--- src/rtl/mem_access.sv ---
// mem_access: memory stage running one handshaked data-bus transaction per load/store,
// with load lane extraction. Define MEM_TIMEOUT_EN to build the ack timeout (ACK_TIMEOUT).
module mem_access #(
   parameter int unsigned ACK_TIMEOUT = 255
) (
   input  logic        clk_i,
   input  logic        rst_i,
   input  logic        mem_we_i,
   input  logic [31:0] mem_addr_i,
   input  logic [31:0] mem_data_i,
   input  logic [3:0]  mem_op_i,
   input  logic [4:0]  reg_waddr_i,
   input  logic        reg_we_i,
   input  logic [31:0] reg_wdata_i,
   input  logic        hold_i,
   input  logic [31:0] dbus_rdata_i,
   input  logic        dbus_ack_i,
   output logic        dbus_req_o,
   output logic        dbus_we_o,
   output logic [31:0] dbus_addr_o,
   output logic [31:0] dbus_wdata_o,
   output logic [3:0]  dbus_be_o,
   output logic        stall_req_o,
   output logic [4:0]  reg_waddr_o,
   output logic        reg_we_o,
   output logic [31:0] reg_wdata_o,
   output logic        misalign_o,
   output logic        bus_err_o
);
   typedef enum logic [1:0] {S_IDLE = 2'd0, S_WAIT = 2'd1, S_DONE = 2'd2} state_e;

   state_e      state_q, state_d;
   logic        req_q, req_d, we_q, we_d;
   logic [31:0] addr_q, addr_d, wdata_q, wdata_d, load_q, load_d;
   logic [3:0]  be_q, be_d, op_q, op_d;
   logic [1:0]  lane_q, lane_d;
   logic        is_load_q, is_load_d, misalign_q, misalign_d, kill_q, kill_d;

   logic        op_load_s, op_store_s, op_byte_s, op_half_s, op_word_s;
   logic        access_s, misaligned_s;
   logic [3:0]  be_s;
   logic [31:0] wdata_s;
   logic        unused_s;

   // mem_we_i duplicates the store encoding already carried by the opcode.
   assign unused_s = mem_we_i;

   function automatic logic [31:0] extract_load(input logic [3:0] op, input logic [1:0] lane,
                                                input logic [31:0] word);
      logic [7:0]  b;
      logic [15:0] h;
      case (lane)
         2'd0:    b = word[7:0];
         2'd1:    b = word[15:8];
         2'd2:    b = word[23:16];
         default: b = word[31:24];
      endcase
      h = lane[1] ? word[31:16] : word[15:0];
      case (op)
         4'd1:    extract_load = {{24{b[7]}}, b};
         4'd2:    extract_load = {{16{h[15]}}, h};
         4'd4:    extract_load = {24'h000000, b};
         4'd5:    extract_load = {16'h0000, h};
         default: extract_load = word;
      endcase
   endfunction

   always_comb begin
      op_load_s  = 1'b0;
      op_store_s = 1'b0;
      op_byte_s  = 1'b0;
      op_half_s  = 1'b0;
      op_word_s  = 1'b0;
      case (mem_op_i)
         4'd1, 4'd4: begin op_load_s = 1'b1;  op_byte_s = 1'b1; end
         4'd2, 4'd5: begin op_load_s = 1'b1;  op_half_s = 1'b1; end
         4'd3:       begin op_load_s = 1'b1;  op_word_s = 1'b1; end
         4'd6:       begin op_store_s = 1'b1; op_byte_s = 1'b1; end
         4'd7:       begin op_store_s = 1'b1; op_half_s = 1'b1; end
         4'd8:       begin op_store_s = 1'b1; op_word_s = 1'b1; end
         default:    begin op_load_s = 1'b0; end
      endcase
   end

   assign access_s     = op_load_s | op_store_s;
   assign misaligned_s = (op_half_s & mem_addr_i[0]) | (op_word_s & (mem_addr_i[1:0] != 2'b00));

   always_comb begin
      be_s    = 4'hF;
      wdata_s = 32'h0000_0000;
      if (op_store_s && op_byte_s) begin
         be_s    = 4'b0001 << mem_addr_i[1:0];
         wdata_s = {4{mem_data_i[7:0]}};
      end else if (op_store_s && op_half_s) begin
         be_s    = mem_addr_i[1] ? 4'b1100 : 4'b0011;
         wdata_s = {2{mem_data_i[15:0]}};
      end else if (op_store_s) begin
         wdata_s = mem_data_i;
      end else begin
         wdata_s = 32'h0000_0000;
      end
   end

`ifdef MEM_TIMEOUT_EN
   localparam logic [7:0] ACK_LAST = 8'(ACK_TIMEOUT - 1);
   logic [7:0] cnt_q, cnt_d;
   logic       err_q, err_d;
`endif

   always_comb begin
      state_d    = state_q;
      req_d      = req_q;
      we_d       = we_q;
      addr_d     = addr_q;
      wdata_d    = wdata_q;
      be_d       = be_q;
      op_d       = op_q;
      lane_d     = lane_q;
      is_load_d  = is_load_q;
      load_d     = load_q;
      kill_d     = kill_q;
      misalign_d = 1'b0;
`ifdef MEM_TIMEOUT_EN
      cnt_d      = cnt_q;
      err_d      = 1'b0;
`endif
      case (state_q)
         S_IDLE: begin
            if (access_s) begin
               op_d      = mem_op_i;
               lane_d    = mem_addr_i[1:0];
               is_load_d = op_load_s;
               load_d    = 32'h0000_0000;
               if (misaligned_s) begin
                  state_d    = S_DONE;
                  misalign_d = 1'b1;
                  kill_d     = 1'b1;
               end else begin
                  state_d = S_WAIT;
                  req_d   = 1'b1;
                  we_d    = op_store_s;
                  addr_d  = {mem_addr_i[31:2], 2'b00};
                  be_d    = be_s;
                  wdata_d = wdata_s;
                  kill_d  = 1'b0;
`ifdef MEM_TIMEOUT_EN
                  cnt_d   = 8'd0;
`endif
               end
            end else begin
               state_d = S_IDLE;
            end
         end
         S_WAIT: begin
            // Ack is checked first so it wins over a simultaneous timeout.
            if (dbus_ack_i) begin
               req_d   = 1'b0;
               state_d = S_DONE;
               load_d  = is_load_q ? extract_load(op_q, lane_q, dbus_rdata_i) : 32'h0000_0000;
`ifdef MEM_TIMEOUT_EN
            end else if (cnt_q == ACK_LAST) begin
               req_d   = 1'b0;
               err_d   = 1'b1;
               kill_d  = 1'b1;
               load_d  = 32'h0000_0000;
               state_d = S_DONE;
            end else begin
               cnt_d   = cnt_q + 8'd1;
`else
            end else begin
               state_d = S_WAIT;
`endif
            end
         end
         S_DONE: begin
            if (!hold_i) begin
               state_d = S_IDLE;
               kill_d  = 1'b0;
            end else begin
               state_d = S_DONE;
            end
         end
         default: state_d = S_IDLE;
      endcase
   end

   always_ff @(posedge clk_i or posedge rst_i) begin
      if (rst_i) begin
         state_q    <= S_IDLE;
         req_q      <= 1'b0;
         we_q       <= 1'b0;
         addr_q     <= 32'h0000_0000;
         wdata_q    <= 32'h0000_0000;
         be_q       <= 4'h0;
         op_q       <= 4'h0;
         lane_q     <= 2'b00;
         is_load_q  <= 1'b0;
         load_q     <= 32'h0000_0000;
         kill_q     <= 1'b0;
         misalign_q <= 1'b0;
      end else begin
         state_q    <= state_d;
         req_q      <= req_d;
         we_q       <= we_d;
         addr_q     <= addr_d;
         wdata_q    <= wdata_d;
         be_q       <= be_d;
         op_q       <= op_d;
         lane_q     <= lane_d;
         is_load_q  <= is_load_d;
         load_q     <= load_d;
         kill_q     <= kill_d;
         misalign_q <= misalign_d;
      end
   end

`ifdef MEM_TIMEOUT_EN
   always_ff @(posedge clk_i or posedge rst_i) begin
      if (rst_i) begin
         cnt_q <= 8'd0;
         err_q <= 1'b0;
      end else begin
         cnt_q <= cnt_d;
         err_q <= err_d;
      end
   end
   assign bus_err_o = err_q;
`else
   assign bus_err_o = 1'b0;
`endif

   always_comb begin
      stall_req_o = 1'b0;
      reg_waddr_o = reg_waddr_i;
      reg_we_o    = reg_we_i;
      reg_wdata_o = reg_wdata_i;
      if (rst_i) begin
         stall_req_o = 1'b0;
         reg_we_o    = 1'b0;
      end else begin
         case (state_q)
            S_IDLE: begin
               if (access_s) begin
                  stall_req_o = 1'b1;
                  reg_we_o    = 1'b0;
               end else begin
                  stall_req_o = 1'b0;
               end
            end
            S_WAIT: begin
               stall_req_o = 1'b1;
               reg_we_o    = 1'b0;
            end
            S_DONE: begin
               reg_we_o    = reg_we_i & ~kill_q;
               reg_wdata_o = is_load_q ? load_q : reg_wdata_i;
            end
            default: stall_req_o = 1'b0;
         endcase
      end
   end

   assign dbus_req_o   = req_q;
   assign dbus_we_o    = we_q;
   assign dbus_addr_o  = addr_q;
   assign dbus_wdata_o = wdata_q;
   assign dbus_be_o    = be_q;
   assign misalign_o   = misalign_q;
endmodule

--- config.mk ---
export PLATFORM = ihp-sg13g2
export DESIGN_NAME = mem_access
export DESIGN_NICKNAME = d
export VERILOG_FILES = /design/src/rtl/mem_access.sv
export SDC_FILE = /design/constraint.sdc
export NUM_CORES = 1
export LEC_CHECK = 0
export BUFFER_PORTS_ARGS = -buffer_cell sg13g2_buf_1
export CAP_MARGIN = 25
export CORE_MARGIN = 22
export CORE_UTILIZATION = 35
export DETAILED_ROUTE_END_ITERATION = 10
export HOLD_SLACK_MARGIN = 0.1
export PLACE_DENSITY = 0.7
export SYNTH_ARGS = -nofsm -noshare
export SYNTH_HDL_FRONTEND = slang
export SYNTH_SLANG_ARGS = --single-unit
--- constraint.sdc ---
create_clock -name clk_i -period 2.65 [get_ports clk_i]
set_input_delay 0.1325 -clock clk_i [delete_from_list [all_inputs] [get_ports clk_i]]
set_output_delay 0.1325 -clock clk_i [all_outputs]
set_load 0.005 [all_outputs]
--- ihp-sg13g2_excerpts/config.mk ---
# Excerpt of ihp-sg13g2/config.mk
# The design's config.mk overrides what is set with ?=.
export DONT_USE_CELLS += \
sg13g2_lgcp_1 \
sg13g2_sighold \
sg13g2_slgcp_1 \
sg13g2_dfrbp_2
export CORE_MARGIN ?= 17.5
export PLACE_DENSITY ?= 0.65
export MIN_ROUTING_LAYER    ?= Metal2
export MAX_ROUTING_LAYER    ?= Metal5
--- ihp-sg13g2_excerpts/tech.lef ---
# Excerpt of ihp-sg13g2/lef/sg13g2_tech.lef
LAYER Metal2
  TYPE ROUTING ;
  DIRECTION VERTICAL ;
  PITCH 0.48 ;
  WIDTH 0.20 ;
END Metal2
LAYER Metal3
  TYPE ROUTING ;
  DIRECTION HORIZONTAL ;
  PITCH 0.42 ;
  WIDTH 0.20 ;
END Metal3
LAYER Metal4
  TYPE ROUTING ;
  DIRECTION VERTICAL ;
  PITCH 0.48 ;
  WIDTH 0.20 ;
END Metal4
LAYER Metal5
  TYPE ROUTING ;
  DIRECTION HORIZONTAL ;
  PITCH 0.42 ;
  WIDTH 0.20 ;
END Metal5
# Excerpt of ihp-sg13g2/lef/sg13g2_stdcell.lef
SITE CoreSite
  CLASS CORE ;
  SIZE 0.48 BY 3.78 ;
END CoreSite
--- ihp-sg13g2_excerpts/setRC.tcl ---
# Excerpt of ihp-sg13g2/setRC.tcl
# kohm/um and pF/um, for estimates until the routed wires are extracted.
set_layer_rc -layer Metal2 -resistance 2.53519E-03 -capacitance 1.69121E-04
set_layer_rc -layer Metal3 -resistance 1.54329E-03 -capacitance 1.82832E-04
set_layer_rc -layer Metal4 -resistance 6.31424E-04 -capacitance 1.66454E-04
set_layer_rc -layer Metal5 -resistance 6.84051E-04 -capacitance 8.57431E-05
set_wire_rc -signal -resistance 2.07259E-03 -capacitance 1.73072E-04
set_wire_rc -clock -resistance 2.48603E-03 -capacitance 1.44812E-04
--- ihp-sg13g2_excerpts/cells.lib ---
/* An excerpt, not the whole library; the values are those that the flow read. Cells: for some kinds
   of gate, the type with the most total area after synthesis (run 1). Some cells of the worst setup
   path after synthesis (run 1) are included. Some of that path's arcs have their delay table, with
   only the index points near the path's slews and loads. Where several tables fit an arc's edges,
   the slowest sets its delay; tables that set no delay on this path are left out. Further tables
   are examples, with their first few index points only. Other cells, attributes and tables are
   omitted. */
/* ihp-sg13g2/lib/sg13g2_stdcell_typ_1p20V_25C.lib */
library (sg13g2_stdcell_typ_1p20V_25C) {
  delay_model : table_lookup;
  capacitive_load_unit (1,pf);
  leakage_power_unit : "1pW";
  time_unit : "1ns";
  voltage_unit : "1V";
  nom_temperature : 25;
  nom_voltage : 1.2;
  operating_conditions (sg13g2_stdcell_typ_1p20V_25C) {
    process : 1;
    temperature : 25;
    voltage : 1.2;
  }
  lu_table_template (TIMING_DELAY_7x7ds1) {
    variable_1 : input_net_transition;
    variable_2 : total_output_net_capacitance;
  }
  power_lut_template (passive_POWER_7x1ds1) {
    variable_1 : input_transition_time;
  }
  cell (sg13g2_a22oi_1) {
    area : 10.8486;
    cell_leakage_power : 138.865;
    pin (Y) {
      direction : "output";
      function : "!((A1*A2)+(B1*B2))";
    }
    pin (A1) {
      direction : "input";
      capacitance : 0.00310361;
    }
    pin (A2) {
      direction : "input";
      capacitance : 0.00309569;
    }
    pin (B1) {
      direction : "input";
      capacitance : 0.00303787;
    }
    pin (B2) {
      direction : "input";
      capacitance : 0.00301539;
    }
  }
  cell (sg13g2_and4_1) {
    area : 14.5152;
    pin (X) {
      direction : "output";
      function : "(A*B*C*D)";
      timing () {
        related_pin : "D";
        timing_sense : positive_unate;
        timing_type : combinational;
        cell_rise (TIMING_DELAY_7x7ds1) {
          index_1 ("0.6408, 1.263, 2.5074");
          index_2 ("0.001, 0.0234");
          values ( \
            "0.266848, 0.358678", \
            "0.328531, 0.433812", \
            "0.406744, 0.535035" \
          );
        }
      }
    }
    pin (A) {
      direction : "input";
      capacitance : 0.00236977;
    }
    pin (B) {
      direction : "input";
      capacitance : 0.00249579;
    }
    pin (C) {
      direction : "input";
      capacitance : 0.00249119;
    }
    pin (D) {
      direction : "input";
      capacitance : 0.00249915;
    }
  }
  cell (sg13g2_buf_1) {
    area : 7.2576;
    pin (X) {
      direction : "output";
      function : "A";
      timing () {
        related_pin : "A";
        timing_sense : positive_unate;
        timing_type : combinational;
        cell_rise (TIMING_DELAY_7x7ds1) {
          index_1 ("0.0186, 0.0966, 0.174");
          index_2 ("0.001, 0.0234, 0.039, 0.0648");
          values ( \
            "0.0497009, 0.115315, 0.158891, 0.230819", \
            "0.0829743, 0.149228, 0.192875, 0.26469", \
            "0.103788, 0.170779, 0.214343, 0.286279" \
          );
        }
      }
    }
    pin (A) {
      direction : "input";
      capacitance : 0.00226339;
    }
  }
  cell (sg13g2_dfrbpq_1) {
    area : 48.9888;
    cell_leakage_power : 510.516;
    pin (Q) {
      direction : "output";
      function : "IQ";
    }
    pin (CLK) {
      direction : "input";
      capacitance : 0.00276968;
      internal_power () {
        rise_power (passive_POWER_7x1ds1) {
          index_1 ("0.0186, 0.0966");
          values ( \
            "0.0110468, 0.0106605" \
          );
        }
      }
    }
    pin (D) {
      direction : "input";
      capacitance : 0.00141962;
    }
    pin (RESET_B) {
      direction : "input";
      capacitance : 0.00508666;
    }
    ff (IQ,IQN) {
      clear : "RESET_B'";
      clocked_on : "CLK";
      next_state : "D";
    }
  }
  cell (sg13g2_inv_1) {
    area : 5.4432;
    pin (Y) {
      direction : "output";
      function : "!(A)";
      timing () {
        related_pin : "A";
        timing_sense : negative_unate;
        timing_type : combinational;
        cell_rise (TIMING_DELAY_7x7ds1) {
          index_1 ("0.0186, 0.0966, 0.174");
          index_2 ("0.18, 0.3");
          values ( \
            "0.518173, 0.849492", \
            "0.563548, 0.894211", \
            "0.604919, 0.93662" \
          );
        }
      }
    }
    pin (A) {
      direction : "input";
      capacitance : 0.00286745;
    }
  }
  cell (sg13g2_mux2_1) {
    area : 18.144;
    cell_leakage_power : 246.339;
    pin (X) {
      direction : "output";
      function : "(!S*A0)+(S*A1)";
      timing () {
        related_pin : "S";
        timing_sense : negative_unate;
        timing_type : combinational;
        when : "(A0 * !A1)";
        cell_fall (TIMING_DELAY_7x7ds1) {
          index_1 ("0.174, 0.3294");
          index_2 ("0.001, 0.0234, 0.039");
          values ( \
            "0.193266, 0.259153, 0.295551", \
            "0.223782, 0.289763, 0.326061" \
          );
        }
      }
    }
    pin (A0) {
      direction : "input";
      capacitance : 0.00278055;
    }
    pin (A1) {
      direction : "input";
      capacitance : 0.00288461;
    }
    pin (S) {
      direction : "input";
      capacitance : 0.00505031;
    }
  }
}
Use of the excerpt's cells after synthesis (run 1)
{"cell_type": "dfrbpq_1", "n": 111, "area_um2": 5437.8}
{"cell_type": "mux2_1", "n": 109, "area_um2": 1977.7}
{"cell_type": "a22oi_1", "n": 52, "area_um2": 564.1}
{"cell_type": "buf_1", "n": 36, "area_um2": 261.3}
{"cell_type": "inv_1", "n": 17, "area_um2": 92.5}
{"cell_type": "and4_1", "n": 2, "area_um2": 29.0}
{"cell_type": "other types (31)", "n": 228, "area_um2": 2395.0}
{"cell_type": "all cells", "n": 555, "area_um2": 10757.4}

Worst setup path after synthesis (run 1), arc by arc
No wires, ideal clock.
{"block": "synth_launch", "path_kind": "input to output", "input_arrival_ns": 0.1325}
{"cell_type": "inv_1", "pins": "A to Y", "edges": "fall to rise", "input_transition_ns": 0.0000, "fanout": 112, "load_cap_pF": 0.5683, "arc_delay_ns": 1.5799, "t_out_ns": 1.7124}
{"cell_type": "and4_1", "pins": "D to X", "edges": "rise to rise", "input_transition_ns": 2.2896, "fanout": 1, "load_cap_pF": 0.0023, "arc_delay_ns": 0.4002, "t_out_ns": 2.1126}
{"cell_type": "buf_1", "pins": "A to X", "edges": "rise to rise", "input_transition_ns": 0.0730, "fanout": 5, "load_cap_pF": 0.0171, "arc_delay_ns": 0.1203, "t_out_ns": 2.2329}
{"cell_type": "buf_1", "pins": "A to X", "edges": "rise to rise", "input_transition_ns": 0.0794, "fanout": 10, "load_cap_pF": 0.0510, "arc_delay_ns": 0.2187, "t_out_ns": 2.4516}
{"cell_type": "mux2_1", "pins": "S to X", "edges": "rise to fall", "input_transition_ns": 0.2150, "fanout": 1, "load_cap_pF": 0.0050, "arc_delay_ns": 0.2131, "t_out_ns": 2.6647}
{"block": "synth_capture", "arrival_ns": 2.6647, "required_time_ns": 2.5175, "slack_ns": -0.1472}

==> impl_metrics.json, run 1 <==
{
  "design.die.area_um2": 48100,
  "cp_top_family": "buffers and inverters",
  "holdCritStartpoint": "mem_addr_i[0]",
  "cts_buffers": 17,
  "grt_max_degree": 17,
  "p_clk_frac": 0.207,
  "grt_first_pass_wirelength_um": 44100,
  "violations": "max-fanout violations",
  "grt_usage": 0.0832,
  "grt.overflow.total": 0,
  "drt-pass1-iter-count": 4,
  "taps": 0,
  "busiest_layer": "Metal2",
  "required_ns": 2.52,
  "final_cell_mix": "298 x buf_1, 111 x dfrbpq_1, 109 x mux2_1",
  "metal2_usage": 0.185,
  "netlist_instances": 555,
  "path_cells": "inv_1 -> and4_1 -> buf_1 -> buf_1 -> mux2_1 -> buf_1",
  "comb_power_share": 0.272,
  "ir_drop_mv": 6.11,
  "crit_slowest_cell": "and4_1",
  "cts-htree-levels": 4,
  "drv_cap": 0,
  "p_leak_uw": 1.12,
  "synth_top_area_frac": 0.505,
  "io_buffer_count": 239,
  "cts_buffer_depth": 2,
  "core_area_um2": 30500,
  "initial_core_util": 0.353,
  "max_slew_margin": 0.777,
  "worst_path_most_repeated_cell": "buf_1",
  "setup_viol": 0,
  "cp-end-kind": "output pin",
  "final_common_cell": "buf_1",
  "power.internal_uw": 5060,
  "crit_arrival_ns": 1.78,
  "seqPwrFrac": 0.521,
  "grt_setup_unrepaired": "no",
  "finalNetCount": 1035,
  "switchingPower_uw": 1590,
  "fp-row-count": 46,
  "dpl.hpwl_um": 23000,
  "dp_slack_ns": 0.632,
  "area_growth_pct": 32.3,
  "worst_slack_ns": 0.735,
  "path_buf_inv": 4,
  "die_w_um": 219,
  "vias_per_cell": 6.04,
  "slew_violations": 0,
  "power-per-cell-area_nw_per_um2": 467,
  "ant_nets": 0,
  "hold_violations": 0,
  "synthTopCellsByArea": "dfrbpq_1 51%, mux2_1 18%, a22oi_1 5.2%",
  "drtIter0Drc": 287,
  "antenna_found_initial": 0,
  "min_period_ns": 1.92,
  "clkTransAtPathRegs_ns": 0.03,
  "gp_congestion": 0.615,
  "synth_flop_cell": "dfrbpq_1",
  "num_antenna_cells": 0,
  "avgRoutedWirePerCell_um": 34.2,
  "io_pins": 254,
  "seq_area_frac_synth": 0.505,
  "use_metal3": 0.150,
  "tightest_slew_ns": 0.559,
  "synth_cell_types": 37,
  "synthesis.area_um2": 10800,
  "ys_ff_latch": 111,
  "hold_path_class": "in2reg",
  "total_power_uw": 6650,
  "fin_skew_ns": 0.00366,
  "synth_warnings": 1,
  "tns_ns": 0,
  "fmaxAchievable_mhz": 522,
  "grt_pass1_vias": 5757,
  "postCtsSetupBuffers": 0,
  "drv_fanout": 1,
  "num_vias": 5380,
  "route.detailed.drc": 0,
  "max_stage_delay_ns": 0.33,
  "cts_resized": 0,
  "outcome": "finished, violations left",
  "crit_fanout": 8,
  "swShare": 0.239,
  "dieHeight_um": 219,
  "metal4_usage": 0.00166,
  "clock_sinks": 111,
  "start_kind": "register",
  "r2r_setup_slack_ns": 0.78,
  "critPathKind": "reg2out",
  "avgSynthCellArea_um2": 19.4,
  "drive_above_1_share": 0.0281,
  "root_buffer": "buf_8",
  "cts_tree": "built",
  "finalWirelength_um": 30400,
  "r2r_start": "op_q[0]$_DFFE_PP0P_",
  "critPathLaunch": "state_q[0]$_DFF_PP0_",
  "yosysTopAreaCell": "dfrbpq_1",
  "final_util": 0.467,
  "period_share": 0.723,
  "clock_latency_ns": 0.30
}
-- Yosys cell counts, types with 5 or more instances --
| cell type | n |
|---|---|
| inv_1 | 17 |
| nor2b_1 | 6 |
| nand3_1 | 22 |
| mux2_1 | 109 |
| dfrbpq_1 | 111 |
| nor2_1 | 12 |
| buf_1 | 36 |
| a21oi_1 | 24 |
| o21ai_1 | 25 |
| a21o_1 | 13 |
| nand4_1 | 10 |
| nand2_1 | 39 |
| a22oi_1 | 52 |
| nand2b_1 | 10 |
| nor3_1 | 5 |
| buf_2 | 13 |
| and2_1 | 19 |
| buf_16 | 6 |
-- area by class of cell --
cell class | instances | area, um2
Clock inverter | 1 | 5.44
Fill cell | 1744 | 16200
Tie cell | 3 | 21.8
Timing Repair Buffer | 374 | 3400
Multi-Input combinational cell | 367 | 4510
Inverter | 18 | 102
Sequential cell | 111 | 5440
Clock buffer | 17 | 749
-- routing by layer --
| metal | wire length [um] | share of wire |
|---|---|---|
| Metal3 | 15700 | 0.52 |
| Metal2 | 14000 | 0.46 |
| Metal4 | 703 | 0.023 |
| Metal5 | 6 | 0.00020 |
-- timing repair --
action / 4_1_cts / 5_1_grt
endpoints found under the hold margin: 66 / 0
setup endpoints to repair: 0 / 0
hold buffers: 76 / 0
-- per-stage QoR --
step	cell area, um2	cells	hold WS (ns)
after global placement	12200	797	0.265
final	14200	891	0.111
after CTS	14200	891	0.101
after floorplan	10800	557	0.256
after detailed placement	12200	797	0.265
after global routing	14200	891	0.107
-- power by group through the flow --
stage	clock network [uW]	registers, uW	logic, uW
global placement	0	3480	1620
CTS	1400	3470	1780
detailed placement	0	3480	1650
global route	1460	3530	1960
finish	1380	3470	1810
floorplan	0	3390	1220
-- path summary, 6_finish.rpt --
path,endpoint,depth (start not counted)
setup / recovery,reg_wdata_o[23],6
setup reg to reg,load_q[0]$_DFFE_PP0P_,7
hold / removal,lane_q[0]$_DFFE_PP0P_,2
max in group asynchronous,dbus_addr_o[17]$_DFFE_PP0P_,6
min in group asynchronous,kill_q$_DFFE_PP0P_,2
hold reg to reg,kill_q$_DFFE_PP0P_,2
-- registers in the layout, summed over array words and instances, names as in the netlist, 2 cells and up --
signal        count
op_q              4
dbus_addr_o      30
load_q           32
state_q           2
dbus_be_o         4
lane_q            2
dbus_wdata_o     32
-- cell families after synthesis --
logic type	after synthesis	synth area share
other	1	0.000675
AO/OA/AOI/OAI	118	0.115
multiplexers	110	0.187
buffers and inverters	76	0.0747
AND/OR/NAND/NOR	136	0.113
XOR/XNOR	3	0.00405
flip-flops	111	0.505
Note: power is estimated with default switching activity, not from simulation.
==> inputs of run 2 (changes only) <==
--- a/config.mk
+++ b/config.mk
@@ -11,7 +11,7 @@
 export CORE_UTILIZATION = 35
 export DETAILED_ROUTE_END_ITERATION = 10
 export HOLD_SLACK_MARGIN = 0.1
-export PLACE_DENSITY = 0.7
+export PLACE_DENSITY = 0.68
 export SYNTH_ARGS = -nofsm -noshare
 export SYNTH_HDL_FRONTEND = slang
 export SYNTH_SLANG_ARGS = --single-unit
==> constraint.sdc (replaced) <==
create_clock -name clk_i -period 1.9 [get_ports clk_i]
set_input_delay 0.095 -clock clk_i [delete_from_list [all_inputs] [get_ports clk_i]]
set_output_delay 0.095 -clock clk_i [all_outputs]
set_load 0.005 [all_outputs]
==> run 2 against run 1 <==
  * The run still ends with max-fanout violations unresolved
  * Critical path depth increased by 4
  * Combinational power up 46%
  * Register-to-register slack worse by 0.57 ns
  * Non-clock buffer count is 44 higher
  * Wire length grew 2.6%
  * Global-route usage up 0.20 points
  * Sequential share of layout area shrank 1.6 points
  * Worst hold slack improved by 0.0094 ns
  * First-iteration DRC count is 10% lower
  * Flip-flop and latch count did not move
  * Total power is 41% higher
  * Clock skew increased by 0.0059 ns
  * Critical endpoint is now dbus_wdata_o[12]$_DFFE_PP0P_
  * Largest cell class unchanged
==> impl_metrics.json, run 2 (same netlist as run 1, synthesis figures left out) <==
{
  "dp_cells": 805,
  "final_cells": 935,
  "clkTransAtPathRegs_ns": 0.03,
  "grt_usage": 0.0852,
  "design.die.area_um2": 48100,
  "violations": "max-fanout violations",
  "setup_viol": 0,
  "crit_slowest_cell": "dlygate4sd3_1",
  "start_kind": "input port",
  "route.detailed.drc": 0,
  "path_buf_inv": 5,
  "cts_buffer_depth": 2,
  "drt-pass1-iter-count": 4,
  "grt_first_pass_wirelength_um": 45200,
  "min_period_ns": 1.80,
  "num_antenna_cells": 0,
  "cp-end-kind": "register",
  "power.internal_uw": 7160,
  "ant_nets": 0,
  "cts_tree": "built",
  "drv_fanout": 1,
  "path_cells": "dlygate4sd3_1 -> buf_1 -> buf_1 -> nand3b_1 -> nor2_1 -> buf_1 -> and2_1 -> nand2_1 -> nand3_1 -> dlygate4sd3_1",
  "finalWirelength_um": 31200,
  "clock_sinks": 111,
  "required_ns": 2.08,
  "outcome": "finished, violations left",
  "core_area_um2": 30500,
  "grt_max_degree": 17,
  "avgRoutedWirePerCell_um": 33.4,
  "die_w_um": 219,
  "taps": 0,
  "r2r-end": "load_q[7]$_DFFE_PP0P_",
  "final_util": 0.487,
  "max_slew_margin": 0.809,
  "root_buffer": "buf_8",
  "drive_above_1_share": 0.0332,
  "critPathKind": "in2reg",
  "io_buffer_count": 239,
  "fmaxAchievable_mhz": 556,
  "vias_per_cell": 5.99,
  "comb_power_share": 0.282,
  "slew_violations": 0,
  "crit_cells": 10,
  "dpl.hpwl_um": 23100,
  "seqPwrFrac": 0.514,
  "r2r_setup_slack_ns": 0.21,
  "tns_ns": 0,
  "p_leak_uw": 1.10,
  "period_share": 0.946,
  "power-per-cell-area_nw_per_um2": 633,
  "area_growth_pct": 38.0,
  "gp_congestion": 0.611,
  "final_cell_mix": "304 x buf_1, 111 x dfrbpq_1, 109 x mux2_1",
  "initial_core_util": 0.353,
  "p_clk_frac": 0.204,
  "r2r_start": "state_q[1]$_DFF_PP0_",
  "io_pins": 254,
  "ir_drop_mv": 17.7,
  "antenna_found_initial": 0,
  "grt_setup_unrepaired": "no",
  "whs_ns": 0.121,
  "switchingPower_uw": 2240,
  "final_common_cell": "buf_1",
  "swShare": 0.238,
  "total_power_uw": 9400,
  "reg2reg_depth": 9,
  "tightest_slew_ns": 0.480,
  "worst_path_most_repeated_cell": "buf_1",
  "num_vias": 5605,
  "drtIter0Drc": 257,
  "cts_buffers": 17,
  "grt.overflow.total": 0,
  "fp-row-count": 46,
  "whs_path_depth": 3,
  "finalNetCount": 1079,
  "crit_arrival_ns": 1.97,
  "holdCritStartpoint": "mem_op_i[3]",
  "grt_pass1_vias": 5982,
  "clock_latency_ns": 0.30,
  "hold_end": "op_q[3]$_DFFE_PP0P_",
  "cts-htree-levels": 4,
  "crit_fanout": 8,
  "hold_path_class": "in2reg",
  "dieHeight_um": 219,
  "drv_cap": 0,
  "fin_skew_ns": 0.00952,
  "max_stage_delay_ns": 0.37,
  "cp_top_family": "buffers and inverters",
  "hold_violations": 0,
  "fillCellCount": 1682
}
-- run 2: changes by cell type in the layout (fill, tap and decap cells not counted), sizes merged --
| cell | change |
|---|---|
| buf | +12 |
| dlygate4sd3 | +32 |
-- run 2: repair_timing --
item	in CTS	in global routing
endpoints found under the setup margin	0	13
hold buffers	107	1
resized for setup	0	1
endpoints found under the hold margin	91	1
setup buffers	0	4
-- run 2: per-stage QoR --
stage               setup WS, ns  area (um2)
finish                     0.102       14900
global route              0.0100       14900
CTS                       0.0249       14800
detailed placement         0.256       12300
global placement           0.286       12300
floorplan                 0.0482       10800
-- run 2: area by class of cell --
cell class | count | area, um2 | area share
Inverter | 18 | 102 | 0.00684
Tie cell | 3 | 21.8 | 0.00147
Multi-Input combinational cell | 367 | 4510 | 0.304
Sequential cell | 111 | 5440 | 0.366
Clock buffer | 17 | 749 | 0.0505
Clock inverter | 1 | 5.44 | 0.000367
Timing Repair Buffer | 418 | 4020 | 0.271
-- run 2: worst min-delay path, cell delays in order --
cell and delay, ns:
buf_1 0.08, inv_1 0.12, o21ai_1 0.09
-- run 2: worst max path at each step --
stage           startpoint                            to  slack, ns
2_1_floorplan        rst_i               reg_wdata_o[10]       0.05
3_3_place_gp   mem_op_i[0]   dbus_addr_o[13]$_DFFE_PP0P_       0.29
3_5_place_dp   mem_op_i[2]   dbus_addr_o[12]$_DFFE_PP0P_       0.26
4_1_cts        mem_op_i[1]  dbus_wdata_o[12]$_DFFE_PP0P_       0.02
5_1_grt        mem_op_i[2]         load_q[7]$_DFFE_PP0P_       0.01
6_report       mem_op_i[1]  dbus_wdata_o[12]$_DFFE_PP0P_       0.10
-- run 2: power by group through the flow --
stage / Combinational, uW / Sequential, uW / Clock [uW]
2_1_floorplan: 1700 / 4720 / 0
6_report: 2650 / 4830 / 1920
4_1_cts: 2610 / 4830 / 1950
3_5_place_dp: 2330 / 4850 / 0
3_3_place_gp: 2300 / 4840 / 0
5_1_grt: 2890 / 4910 / 2040
-- run 2: per-layer routing --
metal | global-route usage | wire length [um]
Metal5 | 0 | 0
Metal4 | 0.00157 | 887
Metal3 | 0.149 | 15400
Metal2 | 0.195 | 15000
